**src/rtl/regfile_dump.sv**
```systemverilog
// regfile_dump: register file with two combinational read ports, one write port,
// a sticky program-end flag and a handshaked streamer that emits every register
// in index order. Register 0 always reads as zero and is never written.
module regfile_dump #(
   parameter int WIDTH     = 32,
   parameter int NREGS     = 32,
   parameter int IDXW      = 5,
   parameter int AUTO_DUMP = 1
) (
   input  logic             clock,
   input  logic             reset,
   input  logic             we,
   input  logic [IDXW-1:0]  waddr,
   input  logic [WIDTH-1:0] wdata,
   input  logic [IDXW-1:0]  raddr1,
   input  logic [IDXW-1:0]  raddr2,
   output logic [WIDTH-1:0] rdata1,
   output logic [WIDTH-1:0] rdata2,
   input  logic [31:0]      instrucao,
   input  logic             dump_req,
   input  logic             dump_ready,
   output logic             dump_valid,
   output logic [IDXW-1:0]  dump_idx,
   output logic [WIDTH-1:0] dump_data,
   output logic             dump_busy,
   output logic             dump_done,
   output logic             halted
);

   // Register count widened by one bit so NREGS == 2**IDXW still compares correctly.
   localparam logic [IDXW:0]   NREGS_EXT = (IDXW+1)'(NREGS);
   localparam logic [IDXW-1:0] LAST_IDX  = IDXW'(NREGS - 1);

   typedef enum logic [1:0] {
      IDLE = 2'd0,
      DUMP = 2'd1,
      DONE = 2'd2
   } state_t;

   state_t           state;
   state_t           state_next;
   logic [IDXW-1:0]  ptr;
   logic [IDXW-1:0]  ptr_next;
   logic [WIDTH-1:0] regs [NREGS];

   logic             wr_ok;
   logic             halt_now;
   logic             start_dump;

   // An index names a real, writable register: not zero and below NREGS.
   function automatic logic in_range(input logic [IDXW-1:0] idx);
      return (idx != '0) && ({1'b0, idx} < NREGS_EXT);
   endfunction

   // A write only lands while running; once halted the file is frozen so the
   // dump reflects the state at program end.
   assign wr_ok      = we && !halted && in_range(waddr);
   assign halt_now   = !halted && (instrucao == 32'd0);
   assign start_dump = dump_req || ((AUTO_DUMP != 0) && halt_now);

   // Register storage: cleared on reset, otherwise updated by qualified writes.
   always_ff @(posedge clock) begin
      if (reset) begin
         for (int i = 0; i < NREGS; i++) begin
            regs[i] <= '0;
         end
      end else if (wr_ok) begin
         regs[waddr] <= wdata;
      end
   end

   // Sticky program-end flag, raised by the first all-zero instruction word.
   always_ff @(posedge clock) begin
      if (reset) begin
         halted <= 1'b0;
      end else if (halt_now) begin
         halted <= 1'b1;
      end
   end

   // Read port 1: zero for register 0 or out-of-range, same-cycle write bypass otherwise.
   always_comb begin
      rdata1 = '0;
      if (in_range(raddr1)) begin
         if (wr_ok && (raddr1 == waddr)) begin
            rdata1 = wdata;
         end else begin
            rdata1 = regs[raddr1];
         end
      end
   end

   // Read port 2: identical behaviour to port 1.
   always_comb begin
      rdata2 = '0;
      if (in_range(raddr2)) begin
         if (wr_ok && (raddr2 == waddr)) begin
            rdata2 = wdata;
         end else begin
            rdata2 = regs[raddr2];
         end
      end
   end

   // Streamer state and beat pointer register.
   always_ff @(posedge clock) begin
      if (reset) begin
         state <= IDLE;
         ptr   <= '0;
      end else begin
         state <= state_next;
         ptr   <= ptr_next;
      end
   end

   // Streamer next-state and handshake outputs; requests outside IDLE are dropped.
   always_comb begin
      state_next = state;
      ptr_next   = ptr;
      dump_valid = 1'b0;
      dump_busy  = 1'b0;
      dump_done  = 1'b0;
      dump_idx   = '0;
      case (state)
         IDLE: begin
            if (start_dump) begin
               state_next = DUMP;
               ptr_next   = '0;
            end
         end
         DUMP: begin
            dump_valid = 1'b1;
            dump_busy  = 1'b1;
            dump_idx   = ptr;
            if (dump_ready) begin
               if (ptr == LAST_IDX) begin
                  state_next = DONE;
               end else begin
                  ptr_next = ptr + IDXW'(1);
               end
            end
         end
         DONE: begin
            dump_done  = 1'b1;
            state_next = IDLE;
         end
         default: begin
            state_next = IDLE;
         end
      endcase
   end

   // Beat data is the stored value only; register 0 is held at zero so it streams 0.
   always_comb begin
      dump_data = '0;
      if (state == DUMP) begin
         dump_data = regs[ptr];
      end
   end

endmodule

```
**config.mk**
```make
export PLATFORM = ihp-sg13g2
export DESIGN_NAME = regfile_dump
export DESIGN_NICKNAME = d
export VERILOG_FILES = /design/src/rtl/regfile_dump.sv
export SDC_FILE = /design/constraint.sdc
export NUM_CORES = 2
export LEC_CHECK = 0
export BUFFER_PORTS_ARGS = -buffer_cell sg13g2_buf_4
export CORE_MARGIN = 18
export CORE_UTILIZATION = 45
export DETAILED_ROUTE_END_ITERATION = 10
export REMOVE_ABC_BUFFERS = 1
export SKIP_LAST_GASP = 1
export SLEW_MARGIN = 40
export SYNTH_ARGS = -nofsm -noshare
export SYNTH_HDL_FRONTEND = slang
export SYNTH_SLANG_ARGS = --single-unit
```
**constraint.sdc**
```tcl
create_clock -name clock -period 4 [get_ports clock]
set_input_delay 0.8 -clock clock [delete_from_list [all_inputs] [get_ports clock]]
set_output_delay 0.8 -clock clock [all_outputs]
set_load 0.05 [all_outputs]
```
# --- Word level (Yosys, flattened, before mapping) ---
# Memory sizes are Yosys's and may differ from the RTL's. A register that Yosys moved wholly into a read port is not among the register bits.
# Index checks and enable logic that the tools add are counted.
# W data, S select, Z words.
classes:
  addsub: 1
  multipliers: 0
  div: 0
  n_lt_le_gt_ge: 0
  eq_ne: 9
  shifts: 0
  muxes: 26
  bitwise: 0
  reduce_logical: 16
ops:
  columns: ["op", "count"]
  rows:
  - ["$mux W32", 6]
  - ["$mux W5", 7]
  - ["$logic_not A32 Y1", 1]
  - ["$reduce_or A32 Y1", 1]
  - ["$reduce_bool A5 Y1", 3]
  - ["$eq A5 B5 Y1", 2]
  - ["$pmux W5 S2", 1]
  - ["$mux W1", 8]
  - ["$ne A2 B2 Y1 const B", 4]
  - ["$mux W2", 3]
  - ["$add A5 B1 Y5 const B", 1]
  - ["$eq A5 B5 Y1 const B", 1]
  - ["$logic_and A1 B1 Y1", 5]
  - ["$pmux W2 S2", 1]
  - ["$reduce_and A4 Y1", 1]
  - ["$reduce_and A3 Y1", 1]
  - ["$eq A2 B1 Y1 const B", 1]
  - ["$eq A2 B2 Y1 const B", 1]
  - ["$logic_not A2 Y1", 1]
  - ["$reduce_bool A2 Y1", 1]
  - ["$logic_not A1 Y1", 1]
  - ["$logic_or A1 B1 Y1", 1]
totals:
  ff_bits: 8
  latch_bits: 0
  ram_bits: 1024
  mem_bits_ro: 0
  in_bits: 84
  out_inout_bits: 105
  wordCells: 56
  memories: 1
memory_table:
  columns: ["name", "words", "width", "rd", "rd_ports_with_merged_regs", "write_ports", "line", "text"]
  rows:
  - ["regs", 32, 32, 3, 1, 32, "44", "logic [WIDTH-1:0] regs [NREGS];"]

# --- Longest topological paths before layout ---
logic_depth:
  word_depth: 8
  ltp_mapped: 12
  mapped_depth_nobuf: 6

# --- Worst setup path after synthesis ---
# Ideal clock, no wire load.
synth_timing:
  path_kind: "input to output"
  start: "in raddr2[2]"
  end: "out rdata2[14]"
  arrival_time_ps: 2094
  required_time_ps: 3200
  slack_ps: 1106
  stages: 8
  path_buffers: 4
  path_cell_list: "buf_8 -> buf_8 -> buf_8 -> buf_4 -> o21ai_1 -> a221oi_1 -> or4_1 -> a221oi_1"
synth_between:
  elab_chain_cells: 4
  word_cells_on_any_way: 6
  classes_between: "eq/ne (1); mux (2); reduce/logical (2); memory (1)"
synth_lines:
  columns: ["item", "line", "text"]
  rows:
  - ["from (decl)", "16", "input logic [IDXW-1:0] raddr2,"]
  - ["parallel branches: the longest is 3 deep, another holds $mem_v2 Z32 W32", null, null]
  - ["$mux W32 (*)", "96", "if (in_range(raddr2)) begin"]
  - ["to (decl)", "18", "output logic [WIDTH-1:0] rdata2,"]
# Every way passes the cells marked *.

==> flow_metrics.tcl <==
set metrics [dict create \
    p_leak_nw 10150 \
    r2r_slack_ps 1530 \
    cts_buffer_depth 4 \
    yosysWarnings 1 \
    holdPathStages 1 \
    min_to "state[0]$_SDFFE_PP0P_" \
    ant_nets 0 \
    syn2layout_area_growth_pct 6.371 \
    cts_tree "done" \
    gp_congestion 0.5459 \
    ys_seq_area_share_pct 37.40 \
    drv_fanout 1 \
    grt_usage_pct 13.86 \
    drt-wirelength-per-cell_um 45.28 \
    vias 60300 \
    cp_max_fo 7 \
    die_h_um 576.9 \
    finalNetCount 8303 \
    yosys_register_bits 1005 \
    endpoint_kind "output port" \
    fillers 16400 \
    period_minus_slack_ps 3726 \
    cts_buffers 175 \
    fmax_mhz 268.4 \
    drc 0 \
    cts_resized 0 \
    wl_metal3_mm 171.2 \
    port_buffers 188 \
    critPathKind "register to output port" \
    hold_path_class "register to register" \
    clockRootBuffer "buf_16" \
    gr-total-overflow 0 \
    taps 0 \
    outcome "complete, but fails checks" \
    dieWidth_um 576.9 \
    grt_max_degree 17 \
    fin_tns_setup_ps 0 \
    multi_input_area_um2 63400 \
    synth_cells 7558 \
    worstReg2RegStart "halted$_SDFFE_PP0P_" \
    routed-wl-metal4_mm 29.47 \
    cts_max_level 5 \
    drive_gt1_share_pct 7.092 \
    first_pass_iters 5 \
    clk_pin_slew_ps 20 \
    postLayoutCoreUtil_pct 48.27 \
    dieArea_um2 332800 \
    clock_sinks 1005 \
    drt_iter0_markers 5714 \
    rsz0062_at_grt "no" \
    skew_ps 10.14 \
    start_util_pct 45.37 \
    yosysUniqueCellTypes 39 \
    vdd_drop_max_mv 5.652 \
    rr_worst_depth 8 \
    grt_pass1_wl_mm 517.7 \
    max_slew_margin_pct 55.12 \
    synth_area_um2 131600 \
    hold-worst-slack_ps 276.2 \
    routed_wirelength_mm 372.2 \
    stdcell_count 8220 \
    viasPerCell 7.336 \
    required_ps 3200 \
    drv_cap 0 \
    cts-hold-fix-buffers 0 \
    cts_setup_buffers 0 \
    pin_count 189 \
    core_area_um2 290100 \
    grt_antenna_before_repair 5 \
    row_count 142 \
    fin_crit_sh_pct 93.14 \
    arrival_ps 2930 \
    worst_hold_startpoint "state[1]$_SDFFE_PP0P_" \
    placedCellCount 8042 \
    violations "fanout limit" \
    startpoint_type "register" \
    hpwl_mm 287.2 \
    avgSynthCellArea_um2 17.42 \
    clk_latency_ps 430 \
    rr_endpoint "regs[26][18]$_SDFFCE_PN0P_" \
    worst_pin_slew_ps 1125 \
    final-hold-violation-count 0 \
    regArea_um2 49230 \
    p_per_area_nw_per_um2 183.8 \
    grt_pass1_vias 57050 \
    slew_viol_final 0 \
    antenna_cells 0 \
    setup_viol 0 \
    wl_metal2_mm 169.8 \
]
==> layer usage <==
metal	GRT usage (%)	part of all wire, %
Metal2	32.00	46
Metal3	23.10	46
Metal4	1.103	7.9
Metal5	0.09932	0.45
==> sequential cells by signal (all words and copies together) (netlist names), named ones only <==
| register | count |
|---|---|
| regs | 992 |
| ptr | 5 |
| state | 2 |
| halted | 1 |
==> per-stage QoR <==
stage          area (um^2)  worst slack (ps)  power (mW)
2_1_floorplan       120500             -5801       15.05
3_3_place_gp        132000             325.0       15.89
3_5_place_dp        132000             363.9       15.91
4_1_cts             140000             201.4       25.62
5_1_grt             140000             79.17       26.16
6_report            140000             274.5       25.74
==> cells by family after synthesis <==
kind of cell           synth area share [%]
AO/OA/AOI/OAI                         10.14
XOR/XNOR                             0.1103
buffers and inverters                 14.43
flip-flops                            37.40
multiplexers                          24.41
other                              0.005514
AND/OR/NAND/NOR                       13.50
==> Yosys cell counts (all sizes together) <==
master	instances	area share [%]
nor2	100	0.56
buf	1818	14
nor2b	212	1.5
and3	7	0.068
or3	7	0.068
nand4	23	0.19
nand3b	4	0.039
nor3	46	0.35
inv	103	0.43
mux4	649	19
nand3	311	2.1
a21oi	76	0.52
xnor2	3	0.033
nand2	1297	7.2
a21o	21	0.20
dfrbpq	1005	37
mux2	408	5.6
and4	2	0.022
tiehi	1	0.0055
a22oi	163	1.3
nor4	27	0.23
and2	39	0.27
o21ai	995	6.9
nand2b	107	0.74
xor2	7	0.077
a221oi	110	1.2
or4	1	0.011
or2	16	0.11
==> cell usage in the layout (no fill, tap or decap), types with 163 or more instances in the layout <==
cell type  count
o21ai_1      995
buf_16       178
nor2b_1      206
mux4_1       649
nand3_1      311
nand2_1     1272
tiehi       1005
dfrbpq_1    1005
mux2_1       408
a22oi_1      163
buf_1        939
buf_4        219
==> worst max-delay path: stages (launching register included) <==
cell and delay [ps]:
dfrbpq_1 210, nor2b_1 870, buf_2 360, buf_1 230, a22oi_1 140, inv_1 80
mux4_1 170, nand2_1 80, o21ai_1 110, buf_4 210
==> final cells by class <==
| class | count | share of cell area (%) |
|---|---|---|
| clock buffers | 178 | 5.751 |
| inverters | 103 | 0.4069 |
| tie cells | 1005 | 5.209 |
| repair buffers | 1298 | 8.195 |
| flip-flops and latches | 1005 | 35.16 |
| multi-input cells | 4631 | 45.28 |
==> worst max path at each step <==
stage / to / cells after the start / from
6_report: dump_data[5] / 9 / register
5_1_grt: dump_data[28] / 9 / register
4_1_cts: dump_data[5] / 9 / register
3_5_place_dp: rdata2[8] / 13 / raddr2[2]
3_3_place_gp: rdata1[2] / 9 / raddr1[2]
2_1_floorplan: dump_data[29] / 5 / register
==> power by group <==
group          internal [mW]  total, mW  switching, mW
clock                   6.46       9.88           3.40
combinational          0.881       2.10           1.22
sequential              13.7       13.8         0.0524
No activity file was read; power rests on OpenSTA's default activity.
